## config.mk

```make
export PLATFORM = asap7
export DESIGN_NAME = llc_proc_update_fifo
export DESIGN_NICKNAME = d
export VERILOG_FILES = /design/src/rtl/llc_proc_update_fifo.sv
export SDC_FILE = /design/constraint.sdc
export NUM_CORES = 1
export LEC_CHECK = 0
export BUFFER_PORTS_ARGS = -buffer_cell BUFx2_ASAP7_75t_R
export CAP_MARGIN = 5
export CORE_ASPECT_RATIO = 0.8
export CORE_UTILIZATION = 40
export CORNER = BC
export CTS_CLUSTER_DIAMETER = 8
export CTS_CLUSTER_SIZE = 25
export DETAILED_ROUTE_END_ITERATION = 10
export GPL_ROUTABILITY_DRIVEN = 1
export SLEW_MARGIN = 5
export SYNTH_ARGS = -nofsm -noshare
export SYNTH_HDL_FRONTEND = slang
export SYNTH_SLANG_ARGS = --single-unit
```

## constraint.sdc

```tcl
# times in ps, capacitances in fF
create_clock -name clk -period 240 [get_ports clk]
set_input_delay 24 -clock clk [delete_from_list [all_inputs] [get_ports clk]]
set_output_delay 24 -clock clk [all_outputs]
set_load 3 [all_outputs]
```

## src/rtl/llc_proc_update_fifo.sv

```systemverilog
// Show-ahead FIFO from LLC process stage to LLC update stage.
// Optional same-cycle bypass on empty: define LLC_PROC_UPDATE_FIFO_BYPASS_EN.
module llc_proc_update_fifo #(
  parameter int DEPTH        = 4,
  parameter int AFULL_THRESH = DEPTH - 1
) (
  input  logic                     clk,
  input  logic                     rst,
  input  logic                     push,
  input  logic [8:0]               data_in,
  input  logic                     pop,
  output logic [8:0]               data_out,
  output logic                     empty,
  output logic                     full,
  output logic                     almost_full,
  output logic [$clog2(DEPTH):0]   count,
  output logic                     overflow_err,
  output logic                     underflow_err
);

  localparam int AW = $clog2(DEPTH);

  // Packet bit layout:
  // [0] rst_to_resume   [1] flush_to_resume  [2] req_to_resume
  // [3] rst_to_get      [4] req_to_get       [5] rsp_to_get
  // [6] dma_req_to_get  [7] dma_read_to_resume [8] dma_write_to_resume
  logic [8:0]  mem [DEPTH];
  logic [AW:0] wr_ptr;
  logic [AW:0] rd_ptr;
  logic        ptr_empty;
  logic        hit;
  logic        byp;
  logic        do_push;
  logic        do_pop;

  assign ptr_empty = (wr_ptr == rd_ptr);
  assign full = (wr_ptr[AW-1:0] == rd_ptr[AW-1:0]) &
                (wr_ptr[AW] != rd_ptr[AW]);
  assign almost_full = (count >= (AW+1)'(AFULL_THRESH));

`ifdef LLC_PROC_UPDATE_FIFO_BYPASS_EN
  assign hit = push & ptr_empty;
  assign byp = hit & pop;
`else
  assign hit = 1'b0;
  assign byp = 1'b0;
`endif

  assign empty = ptr_empty & ~hit;

  always_comb begin
    data_out = '0;
    if (hit)
      data_out = data_in;
    else if (!ptr_empty)
      data_out = mem[rd_ptr[AW-1:0]];
  end

  assign do_pop  = pop & ~ptr_empty;
  assign do_push = push & (~full | do_pop) & ~byp;

  always_ff @(posedge clk or negedge rst) begin
    if (!rst) begin
      wr_ptr        <= '0;
      rd_ptr        <= '0;
      count         <= '0;
      overflow_err  <= 1'b0;
      underflow_err <= 1'b0;
    end else begin
      wr_ptr <= wr_ptr + (AW+1)'(do_push);
      rd_ptr <= rd_ptr + (AW+1)'(do_pop);
      unique case ({do_push, do_pop})
        2'b10:   count <= count + 1'b1;
        2'b01:   count <= count - 1'b1;
        default: count <= count;
      endcase
      if (push & full & ~pop)
        overflow_err <= 1'b1;
      if (pop & ptr_empty & ~byp)
        underflow_err <= 1'b1;
    end
  end

  // Storage is deliberately left out of reset.
  always_ff @(posedge clk) begin
    if (do_push)
      mem[wr_ptr[AW-1:0]] <= data_in;
  end

endmodule

```

# == Yosys cells after proc, flatten, opt, wreduce, memory -nomap -nowiden ==
# Memories as Yosys holds them, arrays and structs flattened.
# Index checks and enable logic that the tools add are counted.
# word_totals
word_cells,31
latch_bits,0
mem_bits_rw,36
output_inout_bits,17
mem_bits_ro,0
n_memories,1
in_bits,13
reg_bits,11
# memory_table
memory,words,width,rd,rd_clocked_by_memory_dff,wr,line,rtl
mem,4,9,1,0,1,27,logic [8:0] mem [DEPTH];
# op_classes
n_mul,0
reduce_logical,1
eq_ne,5
n_shift,0
n_lt_le_gt_ge,1
div_mod_pow,0
n_addsub,4
mux,4
bitwise,10
# ops
operator,count
9-bit two-way mux,1
3-bit by 1-bit adder with 3-bit output,2
1-bit bitwise AND,6
3-bit one-hot mux with 2 select lines,1
3-bit by 1-bit adder with 3-bit output (second input constant),1
3-bit == test,1
3-bit by 2-bit >= comparator with 1-bit output (second input constant),1
1-bit inverter,3
3-bit by 1-bit subtractor with 3-bit output (second input constant),1
2-bit by 1-bit == test with 1-bit output (second input constant),1
2-bit == test,1
2-bit == test (second input constant),1
1-bit two-way mux,2
2-bit nonzero test,1
1-bit inequality test,1
1-bit OR,1

# == Logic depth before layout (Yosys ltp) ==
# Gate-level depths: netlist of run 1.
# logic_depth
word_depth,7
mapped_depth,7
mapped_depth_nobuf,5

# == Worst setup path after synthesis of run 1 ==
# OpenSTA, ideal clock, no wires.
# synth_timing
path_type,flip-flop to flip-flop
start,register wr_ptr[1]
end,memory mem[0][7]
required_time_ps,225.0
t_arrival_ps,187.3
n_path_buf,2
path_stages_with_launch,8
path_slack_ps,37.7
synth_period_minus_slack_ps,202.3
setup_ps,15.0
cell_sequence,DFFASRHQNx1 -> XOR2x1 -> OR4x2 -> AND4x2 -> BUFx6f -> BUFx12f -> NOR2x2 -> AO21x2
# synth_between
elab_chain_len,7
word_cells_on_any_way,10
classes_between,eq/ne (2); mux (2); bitwise (6)
# synth_rtl
item,line,rtl
from (decl),28,logic [AW:0] wr_ptr;
from (signal assigned),70,wr_ptr <= wr_ptr + (AW+1)'(do_push);
3-bit == test or 2-bit == test (tied branches),"36, 37",
1-bit inverter or 1-bit bitwise AND (tied branches),"59, 37",
1-bit bitwise AND or 1-bit inverter (tied branches),"59, 60",
1-bit OR,60,assign do_push = push & (~full | do_pop) & ~byp;
1-bit bitwise AND,60,
1-bit two-way mux,86,if (do_push)
1-bit two-way mux (not written as such),87,mem[wr_ptr[AW-1:0]] <= data_in;
to (decl),27,
# Several ways; a longest one is shown, not always the timed one.

# == Final worst setup path of run 1 ==
# layout_timing
start,register rd_ptr[0]
end,output port data_out[1]
# layout_between
elab_chain_len,2
word_cells_on_any_way,3
classes_between,eq/ne (1); mux (1); memory (1)
# layout_rtl
item,line,rtl
from (decl),29,logic [AW:0] rd_ptr;
from (signal assigned),71,rd_ptr <= rd_ptr + (AW+1)'(do_pop);
memory read 4 x 9 bit or 3-bit == test (tied branches),-,
9-bit two-way mux *,55,else if (!ptr_empty)
to (decl),12,"output logic [8:0] data_out,"
# Mark *: on every way between the ends. The rest lies on a longest branch, timed or not.

==> results_tabular.tex, run 1 <==
\begin{tabular}{lr}
\hline
Metric & Value \\
\hline
\multicolumn{2}{l}{\textbf{Run status}} \\
Status & complete, no violations \\
\multicolumn{2}{l}{\textbf{Critical path}} \\
Setup slack on the worst flop-to-flop path & 30 ps \\
Logic depth of the worst register-to-register path & 5 \\
Stages on the worst setup path & 5 \\
Highest-delay cell along the critical path & DFFASRHQNx1\_ASAP7\_75t\_R \\
Worst Setup Start Kind & flop \\
Family with the most delay on the worst path & buffers and inverters \\
Worst R2R End & mem[1][5] \\
Largest driver fanout on the critical path & 39 \\
Critical path's largest stage delay & around 51 ps \\
Cell chain of the critical path & BUFx5 -> NAND2x1 -> OA211x2 -> OA21x2 -> BUFx2 \\
Buffers plus inverters on the worst setup path & 2 \\
Sort of element at the end of the critical path & output port \\
Arrival time at the worst endpoint & 208 ps \\
Type of the setup path with the least slack & flop to output port \\
Worst R2R Start & wr\_ptr[2] \\
Capturing instance or port of the critical path & data\_out[1] \\
Crit path required time & 216 ps \\
Critical Path Source & rd\_ptr[0] \\
\multicolumn{2}{l}{\textbf{Pwr}} \\
Power share of the clock group & 12.6\% \\
Fraction of power spent switching nets & a little over a third \\
Pwr per Cell Area & 53200 nW/um\^{}2 \\
Worst vdd ir & 0.0152 V \\
Switching power total & 0.743 mW \\
Cell Int Power & 1.39 mW \\
Reported leakage power & 23.2 nW \\
Proportion of power drawn by combinational gates & between 50\% and 60\% \\
Fraction of power consumed by sequential logic & 31.8\% \\
\multicolumn{2}{l}{\textbf{Placement}} \\
Number of buffer cells added on primary ports & 29 \\
Final HPWL DP & 407 um \\
\# placed instances & 340 \\
Routability cong. & slightly above 0.5 \\
\multicolumn{2}{l}{\textbf{Drt}} \\
Routed wl M3 & 252 um \\
Via count & about 2200 \\
Remaining antenna violation count after routing & 0 \\
DR pass1 iterations & 3 \\
WL M2 & 275 um \\
Average detailed-routed wire length per instance & roughly 1.6 um \\
Initial DRC Count & 59 \\
DRC violations left & 0 \\
M4 Wirelength & between 40 and 50 um \\
Post-detailed-route via-to-cell ratio & 6.02 \\
Drt total wl & 590 um \\
\multicolumn{2}{l}{\textbf{Synthesis}} \\
Cells after synthesis & roughly 250 \\
Compound-cell area share of the yosys netlist & 24.8\% \\
Share of Yosys cell area claimed by the top area cell type & between 30\% and 40\% \\
Area of the mapped netlist & 34.2 sq um \\
Largest area contributor in the synthesized netlist & DFFHQNx1\_ASAP7\_75t\_R \\
Fraction of the mapped netlist area in simple logic gates & 17.5\% \\
Xor-xnor portion of the synthesized cell area & 5.28\% \\
Part of the Yosys area used for sequential elements & a little over two fifths \\
Yosys warning count & 1 \\
Leading post-synthesis cells by cell area & DFFHQNx1\_ASAP7\_75t\_R 31\%, DFFASRHQNx1\_ASAP7\_75t\_R 12\%, AO21x2\_ASAP7\_75t\_R 8.0\% \\
Post-synthesis share of cell area spent on full adders, half adders and majority gates & 0\% \\
Number of synthesized register bits & 47 \\
Mean instance size in the synthesized netlist & 0.136 sq um \\
Combinational family with the most area after synthesis & compound AO/OA/AOI/OAI gates \\
Distinct cell type count after synthesis & 26 \\
\multicolumn{2}{l}{\textbf{CTS}} \\
CTS sink cnt & 47 \\
Clock insertion delay at the later pin of the skew report & 41 ps \\
Reg clk slew, reported paths & 32 ps \\
Maximum count of clock buffers along a single path & 2 \\
Buffer cell driving the clock tree root & BUFx2\_ASAP7\_75t\_R \\
CTS tree & built \\
Number of buffers added by the clock tree synthesis step & 5 \\
H-tree depth & 2 \\
\multicolumn{2}{l}{\textbf{Finish}} \\
Synth-to-layout area growth & 16.9\% \\
Non-Filler Instances & between 300 and 400 \\
Antenna cell count & 0 \\
Share of post-route cells with drive strength above 1 & 47.1\% \\
Layout net count & $\sim$320 \\
Most common cell after layout, fill and taps aside & BUFx2\_ASAP7\_75t\_R \\
Top library cells by usage in the layout, fill and taps aside & 47 x BUFx2\_ASAP7\_75t\_R, 36 x DFFHQNx1\_ASAP7\_75t\_R, 28 x INVx1\_ASAP7\_75t\_R \\
\multicolumn{2}{l}{\textbf{Timing}} \\
Final period util & 96.6\% \\
Achievable frequency & 4310 MHz \\
Transition time at the pin with the least slew margin & approximately 74 ps \\
Shortest period the worst path allows & 232 ps \\
Number of setup violations in the final report & 0 \\
Clock Skew & 3.31 ps \\
RSZ-0062 raised after global routing & no \\
Setup TNS & 0 ps \\
Count of final max-slew check failures & 0 \\
Final Hold Viols & 0 \\
Worst slew margin relative to its limit & 76.8\% \\
\multicolumn{2}{l}{\textbf{Hold path}} \\
Class of the worst hold path & input pin to flop \\
\multicolumn{2}{l}{\textbf{Floorplanning}} \\
Die ar. & about 130 sq um \\
Die span in x & roughly 12 um \\
Number of primary I/O pins & 30 \\
Starting density of the core & between 40\% and 50\% \\
Site row count & 30 \\
Die H & approximately 10 um \\
Core region area & 83.5 sq um \\
\multicolumn{2}{l}{\textbf{Global routing}} \\
Global-route wire length before repair & 944 um \\
Total grt overflow & 0 \\
Number of global-route vias before repair & 2052 \\
Global Route Usage Sum & slightly below 6\% \\
Pin count of the biggest net entering global routing & 40 \\
\multicolumn{2}{l}{\textbf{Run}} \\
Max Cap Viol & 0 \\
\hline
\end{tabular}
-- power by group through the flow --
stage | Combinational, mW | Sequential [mW] | Clock [mW]
after floorplan | 0.995 | 0.689 | 0
after global placement | 1.14 | 0.696 | 0
after detailed placement | 1.14 | 0.696 | 0
after CTS | 1.17 | 0.679 | 0.272
after global routing | 1.24 | 0.687 | 0.279
final | 1.18 | 0.677 | 0.269
-- registers in the layout, summed over array words and instances, names as in the netlist --
| signal | flops |
|---|---|
| rd_ptr | 3 |
| overflow_err | 1 |
| count | 3 |
| wr_ptr | 3 |
| mem | 36 |
| underflow_err | 1 |
-- repair_timing --
action                                  CTS  global route
gates resized for setup                   3             2
setup buffers                             2             3
hold buffers                             12             1
pin swaps                                 0             1
hold endpoints to repair                 47             1
endpoints found under the setup margin    9             9
-- cell type report --
class,instances,area [sq um]
Clock buffer,8,1.47
Fill cell,449,43.5
Inverter,29,1.28
Multi-Input combinational cell,158,16.3
Sequential cell,47,14.7
Tap cell,60,1.75
Tie cell,11,0.481
Timing Repair Buffer,53,4.05
-- routing by layer --
| layer | GRT usage (%) | up-vias | part of all wire (%) |
|---|---|---|---|
| M1 | - | 921 | - |
| M2 | 14.5 | 1179 | 47 |
| M3 | 10.0 | 85 | 43 |
| M4 | 2.09 | 19 | 7.3 |
| M5 | 1.99 | 0 | 3.1 |
| M6 | 0 | 0 | 0 |
| M7 | 0 | - | 0 |
-- worst min-delay path by stage --
stage	from	to	slack, ps	depth (start not counted)
2_1_floorplan	rst	count[0]	7	0
3_3_place_gp	rst	rd_ptr[2]	29	1
3_5_place_dp	rst	count[0]	28	1
4_1_cts	pop	underflow_err	0.8	2
5_1_grt	push	wr_ptr[0]	1	3
6_report	push	wr_ptr[0]	3	3
-- synth_stat cells, drive strengths merged --
master and number:
AO21 41, DFFHQN 36, INV 29, NOR2 29
NAND2 20, OA211 19, OA21 18, BUF 16
DFFASRHQN 11, XOR2 6, OR3 5, XNOR2 5
AND3 4, AND4 3, OAI21 3, AND2 2
AND5 1, AOI21 1, OR4 1, TIEHI 1
-- worst register-to-register path: cells and delay by family, from the launching register on --
| family | cells | stage delay [ps] |
|---|---|---|
| XOR/XNOR | 1 | 30 |
| AND/OR/NAND/NOR | 3 | 105 |
| AO/OA/AOI/OAI | 1 | 14 |
| flip-flops | 1 | 54 |
-- through the flow --
stage          utilization (%)  hold WS, ps  worst slack, ps  instance area, sq um  power, mW
4_1_cts                   47.5        0.758            0.508                  39.7       2.12
6_report                  47.9         3.46             8.25                  40.0       2.13
3_3_place_gp              44.4         28.6             24.8                  37.1       1.84
3_5_place_dp              44.4         28.2             23.5                  37.1       1.84
5_1_grt                   47.9         1.48            0.966                  40.0       2.20
2_1_floorplan                -         7.10             37.7                  34.7       1.68
-- cells by family (layout without fill, tap and decap cells) --
family / Yosys count / count (layout)
compound gates: 82 / 82
xor+xnor: 11 / 11
buf+inv: 45 / 90
flops: 47 / 47
other cells: 1 / 11
simple gates: 65 / 65
No activity file was read; power rests on OpenSTA's default activity.
==> run 2: changes to the inputs <==
==> constraint.sdc (replaced) <==
# times in ps, capacitances in fF
create_clock -name clk -period 240 [get_ports clk]
set_input_delay 48 -clock clk [delete_from_list [all_inputs] [get_ports clk]]
set_output_delay 48 -clock clk [all_outputs]
set_load 3 [all_outputs]
==> run 2 against run 1 <==
Against the previous run: the flow now finishes with violations (negative setup slack); combinational power rose by 15%; fmax is 6.0% lower; global-route usage increased by 0.25 points; hold slack worse by 0.44 ps; wire length up 3.7%; final cell count shrank 2.5%; non-clock buffer count fell by 10; sequential cell count unchanged; first-iteration DRC count shrank 25%; critical path type unchanged; highest routed layer unchanged.
==> results_tabular.tex, run 2 (synthesized netlist as in run 1, its figures left out) <==
\begin{tabular}{lr}
\hline
Metric & Value \\
\hline
\multicolumn{2}{l}{\textbf{Run status}} \\
Status & complete, but fails checks \\
Failing checks & negative setup slack \\
\multicolumn{2}{l}{\textbf{Critical path}} \\
Arrival time at the worst endpoint & 199 ps (-9 ps) \\
Logic depth of the worst register-to-register path & 7 (+2) \\
Worst R2R Start & rd\_ptr[0] \\
Setup slack on the worst flop-to-flop path & 6 ps (-25 ps) \\
Crit path required time & 192 ps (-24 ps) \\
Critical path's largest stage delay & 47 ps (-4 ps) \\
Worst Setup Start Kind & flop \\
Family with the most delay on the worst path & flip-flops \\
Critical Path Source & rd\_ptr[0] \\
Sort of element at the end of the critical path & output port \\
Buffers plus inverters on the worst setup path & 2 (unchanged) \\
Highest-delay cell along the critical path & DFFASRHQNx1\_ASAP7\_75t\_R \\
Stages on the worst setup path & 5 (unchanged) \\
Cell chain of the critical path & BUFx6f -> XOR2x1 -> OR3x2 -> OA21x2 -> BUFx6f \\
Cell repeated most along the worst path & BUFx6f\_ASAP7\_75t\_R \\
Worst R2R End & mem[0][2] \\
Largest driver fanout on the critical path & 8 (-79\%) \\
Type of the setup path with the least slack & flop to output port \\
\multicolumn{2}{l}{\textbf{Floorplanning}} \\
Core region area & 83.5 sq um (unchanged) \\
Die ar. & 127 sq um (unchanged) \\
Starting density of the core & 41.0\% (unchanged) \\
Number of primary I/O pins & 30 (unchanged) \\
Die span in x & 12.3 um (unchanged) \\
Die H & 10.3 um (unchanged) \\
Site row count & 30 (unchanged) \\
\multicolumn{2}{l}{\textbf{Finish}} \\
Most common cell after layout, fill and taps aside & DFFHQNx1\_ASAP7\_75t\_R \\
Layout net count & 309 (-2.8\%) \\
Max FFs per register & 36 (unchanged) \\
Antenna cell count & 0 (unchanged) \\
Top library cells by usage in the layout, fill and taps aside & 36 x DFFHQNx1\_ASAP7\_75t\_R, 27 x INVx1\_ASAP7\_75t\_R, 27 x AO21x2\_ASAP7\_75t\_R \\
Synth-to-layout area growth & 15.7\% \\
Area used by multi-input combinational logic & 16.4 sq um (+0.63\%) \\
Share of post-route cells with drive strength above 1 & 45.8\% (-1.3 points) \\
Area taken by flip-flops and latches & 14.7 sq um (unchanged) \\
Number of inserted filler cells in the final layout & 445 (-0.89\%) \\
Non-Filler Instances & 357 (-2.5\%) \\
\multicolumn{2}{l}{\textbf{Pwr}} \\
Reported leakage power & 23.0 nW (-0.69\%) \\
Worst vdd ir & 0.0166 V (+9.7\%) \\
Pwr per Cell Area & 54900 nW/um\^{}2 (+3.3\%) \\
Final Power & 2.17 mW (+2.2\%) \\
\multicolumn{2}{l}{\textbf{CTS}} \\
CTS sink cnt & 47 (unchanged) \\
CTS tree & built \\
H-tree depth & 2 (unchanged) \\
Maximum count of clock buffers along a single path & 2 (unchanged) \\
Buffer cell driving the clock tree root & BUFx2\_ASAP7\_75t\_R \\
Number of buffers added by the clock tree synthesis step & 5 (unchanged) \\
Clock insertion delay at the later pin of the skew report & 41 ps (about the same) \\
Reg clk slew, reported paths & 30 ps (-2 ps) \\
\# hold bufs at CTS & 0 (-12) \\
\multicolumn{2}{l}{\textbf{Placement}} \\
Routability cong. & 0.514 (-1.0\%) \\
Final HPWL DP & 396 um (-2.7\%) \\
Post-placement setup slack & 18.1 ps (-5.33 ps) \\
Number of buffer cells added on primary ports & 29 (unchanged) \\
\# placed instances & 341 (+0.29\%) \\
\multicolumn{2}{l}{\textbf{Timing}} \\
Worst-case setup margin in the final layout & -6.56 ps (-14.8 ps) \\
Clock Skew & 3.57 ps (+0.259 ps) \\
Final Hold Viols & 0 (unchanged) \\
Shortest period the worst path allows & 247 ps (+14.8 ps) \\
Setup TNS & -52.5 ps (-52.5 ps) \\
Final period util & 103\% (+6.2 points) \\
Transition time at the pin with the least slew margin & 77.1 ps (+3.01 ps) \\
RSZ-0062 raised after global routing & yes \\
Worst slew margin relative to its limit & 75.9\% (-0.94 points) \\
Count of final max-slew check failures & 0 (unchanged) \\
Achievable frequency & 4060 MHz (-6.0\%) \\
Number of setup violations in the final report & 9 (+9) \\
\multicolumn{2}{l}{\textbf{Run}} \\
Max Cap Viol & 0 (unchanged) \\
\multicolumn{2}{l}{\textbf{Drt}} \\
Remaining antenna violation count after routing & 0 (unchanged) \\
DRC violations left & 0 (unchanged) \\
Via count & 2217 (+0.59\%) \\
Post-detailed-route via-to-cell ratio & 6.21 (+3.1\%) \\
Initial DRC Count & 44 (-25\%) \\
Drt total wl & 612 um (+3.7\%) \\
Average detailed-routed wire length per instance & 1.71 um (+6.3\%) \\
DR pass1 iterations & 2 (-1) \\
\multicolumn{2}{l}{\textbf{Global routing}} \\
Number of global-route vias before repair & 2021 (-1.5\%) \\
Global Route Usage Sum & 6.03\% (+0.25 points) \\
Total grt overflow & 0 (unchanged) \\
Global-route wire length before repair & 972 um (+3.0\%) \\
Pin count of the biggest net entering global routing & 20 (-50\%) \\
\multicolumn{2}{l}{\textbf{Hold path}} \\
Class of the worst hold path & input pin to async pin \\
\hline
\end{tabular}
## run 2: what timing repair did
item | CTS | global route
gates cloned | 3 | 0
pin swaps | 2 | 2
setup buffers | 2 | 3
gates resized for setup | 28 | 2
setup endpoints to repair | 10 | 10
## run 2: per-stage QoR
| stage | utilization (%) | cell area, sq um | hold WS (ps) |
|---|---|---|---|
| after floorplan | - | 34.7 | 31.1 |
| after global placement | 44.6 | 37.3 | 38.1 |
| after detailed placement | 44.6 | 37.3 | 39.3 |
| after CTS | 47.0 | 39.3 | 2.71 |
| after global routing | 47.4 | 39.6 | 1.05 |
| final | 47.4 | 39.6 | 3.01 |
## run 2: how the worst max path moves through the flow
stage                       end  slack (ps)
global route        data_out[2]         -14
global placement    data_out[6]          20
CTS                 data_out[4]          -6
detailed placement  data_out[6]          18
finish              data_out[3]          -7
floorplan           data_out[0]          33
## run 2: final cells by class
type / instances / share of cell area [%]
clock buffers: 6 / 1.21
clock inverters: 2 / 0.368
inverters: 29 / 3.28
multi-input cells: 159 / 41.5
flip-flops and latches: 47 / 37.0
well taps: 60 / 4.42
tie cells: 11 / 1.21
repair buffers: 43 / 11.0
## run 2: routing by layer
metal	wire, um	GRT usage [%]
M6	0	0
M2	280	15.3
M4	48	2.19
M5	15	1.64
M7	0	0
M3	266	10.6
## run 2: where the power goes
part | switching [mW] | internal [mW]
Combinational | 0.572 | 0.783
Clock | 0.0984 | 0.0433
Sequential | 0.111 | 0.567
Total | 0.781 | 1.39
==> run 3: changes to the inputs <==
--- a/config.mk
+++ b/config.mk
@@ -5,6 +5,7 @@
 export SDC_FILE = /design/constraint.sdc
 export NUM_CORES = 1
 export LEC_CHECK = 0
+export ABC_AREA = 1
 export BUFFER_PORTS_ARGS = -buffer_cell BUFx2_ASAP7_75t_R
 export CAP_MARGIN = 5
 export CORE_ASPECT_RATIO = 0.8
==> run 3 against run 2 <==
Against the previous run: the run still ends with negative setup slack unresolved; sequential share of layout area is 0.76 points lower; non-clock buffer count up 3; sequential cell count is the same; via count fell by 2.7%; synthesized area is 1.2% lower; clock skew rose by 0.35 ps; total power down 2.6%; critical endpoint is now data_out[2]; largest power group unchanged.
==> results_tabular.tex, run 3 <==
\begin{tabular}{lr}
\hline
Metric & Value \\
\hline
\multicolumn{2}{l}{\textbf{Run status}} \\
Status & complete, but fails checks \\
Failing checks & negative setup slack \\
\multicolumn{2}{l}{\textbf{Placement}} \\
Routability cong. & 0.507 (-1.3\%) \\
Post-placement setup slack & 15.3 ps (-2.79 ps) \\
Number of buffer cells added on primary ports & 29 (unchanged) \\
Final HPWL DP & 388 um (-2.0\%) \\
\multicolumn{2}{l}{\textbf{Drt}} \\
Remaining antenna violation count after routing & 0 (unchanged) \\
Average detailed-routed wire length per instance & 1.59 um (-7.1\%) \\
DR pass1 iterations & 4 (+2) \\
DRC violations left & 0 (unchanged) \\
Via count & 2158 (-2.7\%) \\
Initial DRC Count & 42 (-4.5\%) \\
Post-detailed-route via-to-cell ratio & 5.82 (-6.3\%) \\
Drt total wl & 591 um (-3.4\%) \\
\multicolumn{2}{l}{\textbf{Timing}} \\
Number of setup violations in the final report & 9 (unchanged) \\
Worst slew margin relative to its limit & 75.5\% (-0.42 points) \\
Worst-case setup margin in the final layout & -9.56 ps (-3.00 ps) \\
Final Hold Viols & 0 (unchanged) \\
Shortest period the worst path allows & 250 ps (+3.00 ps) \\
Final Hold Slack & 1.40 ps (-1.61 ps) \\
Transition time at the pin with the least slew margin & 78.5 ps (+1.34 ps) \\
RSZ-0062 raised after global routing & yes \\
Clock Skew & 3.91 ps (+0.347 ps) \\
Achievable frequency & 4010 MHz (-1.2\%) \\
Final period util & 104\% (+1.2 points) \\
Count of final max-slew check failures & 0 (unchanged) \\
\multicolumn{2}{l}{\textbf{Finish}} \\
Synth-to-layout area growth & 19.5\% \\
Share of post-route cells with drive strength above 1 & 30.5\% (-15 points) \\
Most common cell after layout, fill and taps aside & NAND2x1\_ASAP7\_75t\_R \\
Number of inserted filler cells in the final layout & 444 (-0.22\%) \\
Max FFs per register & 36 (unchanged) \\
Post-Route Utilization & 48.9\% (+1.5 points) \\
Antenna cell count & 0 (unchanged) \\
Layout net count & 323 (+4.5\%) \\
Top library cells by usage in the layout, fill and taps aside & 42 x NAND2x1\_ASAP7\_75t\_R, 38 x INVx1\_ASAP7\_75t\_R, 38 x AO21x1\_ASAP7\_75t\_R \\
\multicolumn{2}{l}{\textbf{Critical path}} \\
Cell chain of the critical path & BUFx3 -> BUFx6f -> INVx4 -> BUFx6f -> AO21x1 -> AO21x1 -> AOI21x1 -> BUFx3 \\
Highest-delay cell along the critical path & DFFASRHQNx1\_ASAP7\_75t\_R \\
Type of the setup path with the least slack & flop to output port \\
Critical path's largest stage delay & 51 ps (+4 ps) \\
Sort of element at the end of the critical path & output port \\
Largest driver fanout on the critical path & 5 (-3) \\
Worst Setup Start Kind & flop \\
Crit path required time & 192 ps (about the same) \\
Worst R2R End & mem[3][7] \\
Logic depth of the worst register-to-register path & 9 (+2) \\
Worst R2R Start & wr\_ptr[1] \\
Setup slack on the worst flop-to-flop path & 11 ps (+5 ps) \\
Arrival time at the worst endpoint & 202 ps (+3 ps) \\
\multicolumn{2}{l}{\textbf{Global routing}} \\
Total grt overflow & 0 (unchanged) \\
Number of global-route vias before repair & 2067 (+2.3\%) \\
Pin count of the biggest net entering global routing & 19 (-5.0\%) \\
Global-route wire length before repair & 966 um (-0.62\%) \\
Global Route Usage Sum & 6.18\% (+0.15 points) \\
\multicolumn{2}{l}{\textbf{Floorplanning}} \\
Core region area & 82.7 sq um (-1.0\%) \\
Starting density of the core & 40.9\% (-0.060 points) \\
Die span in x & 12.3 um (-0.50\%) \\
Die ar. & 126 sq um (-0.99\%) \\
Die H & 10.2 um (-0.49\%) \\
Site row count & 30 (unchanged) \\
Number of primary I/O pins & 30 (unchanged) \\
\multicolumn{2}{l}{\textbf{CTS}} \\
\# hold bufs at CTS & 0 (unchanged) \\
Clock insertion delay at the later pin of the skew report & 42 ps (about the same) \\
Reg clk slew, reported paths & 32 ps (+2 ps) \\
Buffer cell driving the clock tree root & BUFx2\_ASAP7\_75t\_R \\
Number of buffers added by the clock tree synthesis step & 5 (unchanged) \\
H-tree depth & 2 (unchanged) \\
CTS sink cnt & 47 (unchanged) \\
Maximum count of clock buffers along a single path & 2 (unchanged) \\
CTS tree & built \\
\multicolumn{2}{l}{\textbf{Synthesis}} \\
Share of Yosys cell area claimed by the top area cell type & 31.0\% (+0.37 points) \\
Part of the Yosys area used for sequential elements & 43.3\% (+0.52 points) \\
Yosys warning count & 1 (unchanged) \\
Leading post-synthesis cells by cell area & DFFHQNx1\_ASAP7\_75t\_R 31\%, DFFASRHQNx1\_ASAP7\_75t\_R 12\%, NAND2x1\_ASAP7\_75t\_R 11\% \\
Cells after synthesis & 257 (+2.4\%) \\
Async S/R FF share, synth & 23.4\% (unchanged) \\
Top post-synthesis cells by count & 42 x NAND2x1\_ASAP7\_75t\_R, 41 x INVx1\_ASAP7\_75t\_R, 38 x AO21x1\_ASAP7\_75t\_R \\
Top\_reg\_cell synth & DFFHQNx1\_ASAP7\_75t\_R \\
Area of the mapped netlist & 33.8 sq um (-1.2\%) \\
Number of synthesized register bits & 47 (unchanged) \\
Distinct cell type count after synthesis & 21 (-19\%) \\
Largest area contributor in the synthesized netlist & DFFHQNx1\_ASAP7\_75t\_R \\
Mean instance size in the synthesized netlist & 0.132 sq um (-3.5\%) \\
Most common cell in the synthesized netlist & NAND2x1\_ASAP7\_75t\_R \\
\multicolumn{2}{l}{\textbf{Pwr}} \\
Worst vdd ir & 0.0138 V (-17\%) \\
Pwr per Cell Area & 52400 nW/um\^{}2 (-4.6\%) \\
Reported leakage power & 22.5 nW (-2.5\%) \\
Final Power & 2.12 mW (-2.6\%) \\
\multicolumn{2}{l}{\textbf{Run}} \\
Max Cap Viol & 0 (unchanged) \\
\multicolumn{2}{l}{\textbf{Hold path}} \\
Class of the worst hold path & input pin to async pin \\
\hline
\end{tabular}
-- run 3: changes by cell type after synthesis, moves of 17 or more --
cell and delta:
OA211x2_ASAP7_75t_R -19, OAI21x1_ASAP7_75t_R +17, AO21x2_ASAP7_75t_R -27, AO21x1_ASAP7_75t_R +24, NAND2x1_ASAP7_75t_R +22, NOR2x1_ASAP7_75t_R -22
-- run 3: worst max-delay path: cells and delay by family (launching register included) --
family          cells  cell delay (ps)
flops               1               51
buf+inv             5               65
compound gates      3               42
-- run 3: where the power goes --
| group | internal [mW] | switching (mW) | total (mW) |
|---|---|---|---|
| registers | 0.553 | 0.0993 | 0.652 |
| clock network | 0.104 | 0.0985 | 0.202 |
| logic | 0.632 | 0.630 | 1.26 |
| total | 1.29 | 0.828 | 2.12 |
-- run 3: layer usage --
metal  track usage, %  wire length [um]  vias to the layer above
M1                  -                 -                      898
M2               15.4               273                     1133
M3               10.9               256                      100
M4               1.92                37                       27
M5               2.13                23                        0
M6                  0                 0                        0
M7                  0                 0                        -
-- run 3: kinds of logic after synthesis --
group                     after synthesis  share of synthesized area, %
xor gates and xnor gates               12                          5.77
other                                   1                         0.129
and+or+nand+nor                        58                          16.7
buffers and inverters                  52                          8.14
AOI/OAI and AO/OA                      87                          25.9
DFF                                    47                          43.3
-- run 3: per-stage QoR --
step                setup TNS [ps]  instance area, sq um  instances
finish                       -71.9                  40.4        371
global placement                 0                  37.9        353
floorplan                        0                  34.3        267
CTS                          -90.8                  40.2        370
global route                  -150                  40.4        371
detailed placement               0                  37.9        353
-- run 3: area by class of cell --
type | count | area [sq um] | area share [%]
Sequential cell | 47 | 14.7 | 36.3
Clock buffer | 8 | 1.04 | 2.56
Tap cell | 60 | 1.75 | 4.33
Multi-Input combinational cell | 157 | 16.4 | 40.5
Timing Repair Buffer | 46 | 4.20 | 10.4
Inverter | 42 | 1.94 | 4.79
Tie cell | 11 | 0.481 | 1.19
-- run 3: how the worst max path moves through the flow --
| stage | startpoint | endpoint | slack, ps | cells past startpoint |
|---|---|---|---|---|
| global placement | wr_ptr[2] | mem[3][5] | 16 | 8 |
| detailed placement | rd_ptr[0] | data_out[0] | 15 | 7 |
| global route | rd_ptr[1] | data_out[0] | -17 | 8 |
| finish | rd_ptr[0] | data_out[2] | -10 | 8 |
| CTS | wr_ptr[0] | data_out[0] | -12 | 8 |
| floorplan | wr_ptr[0] | data_out[0] | 18 | 7 |
-- run 3: timing repair --
action	CTS	global route
pin swaps	3	4
cloned	4	0
setup buffers	5	1
setup endpoints to repair	10	13
gates resized for setup	28	5
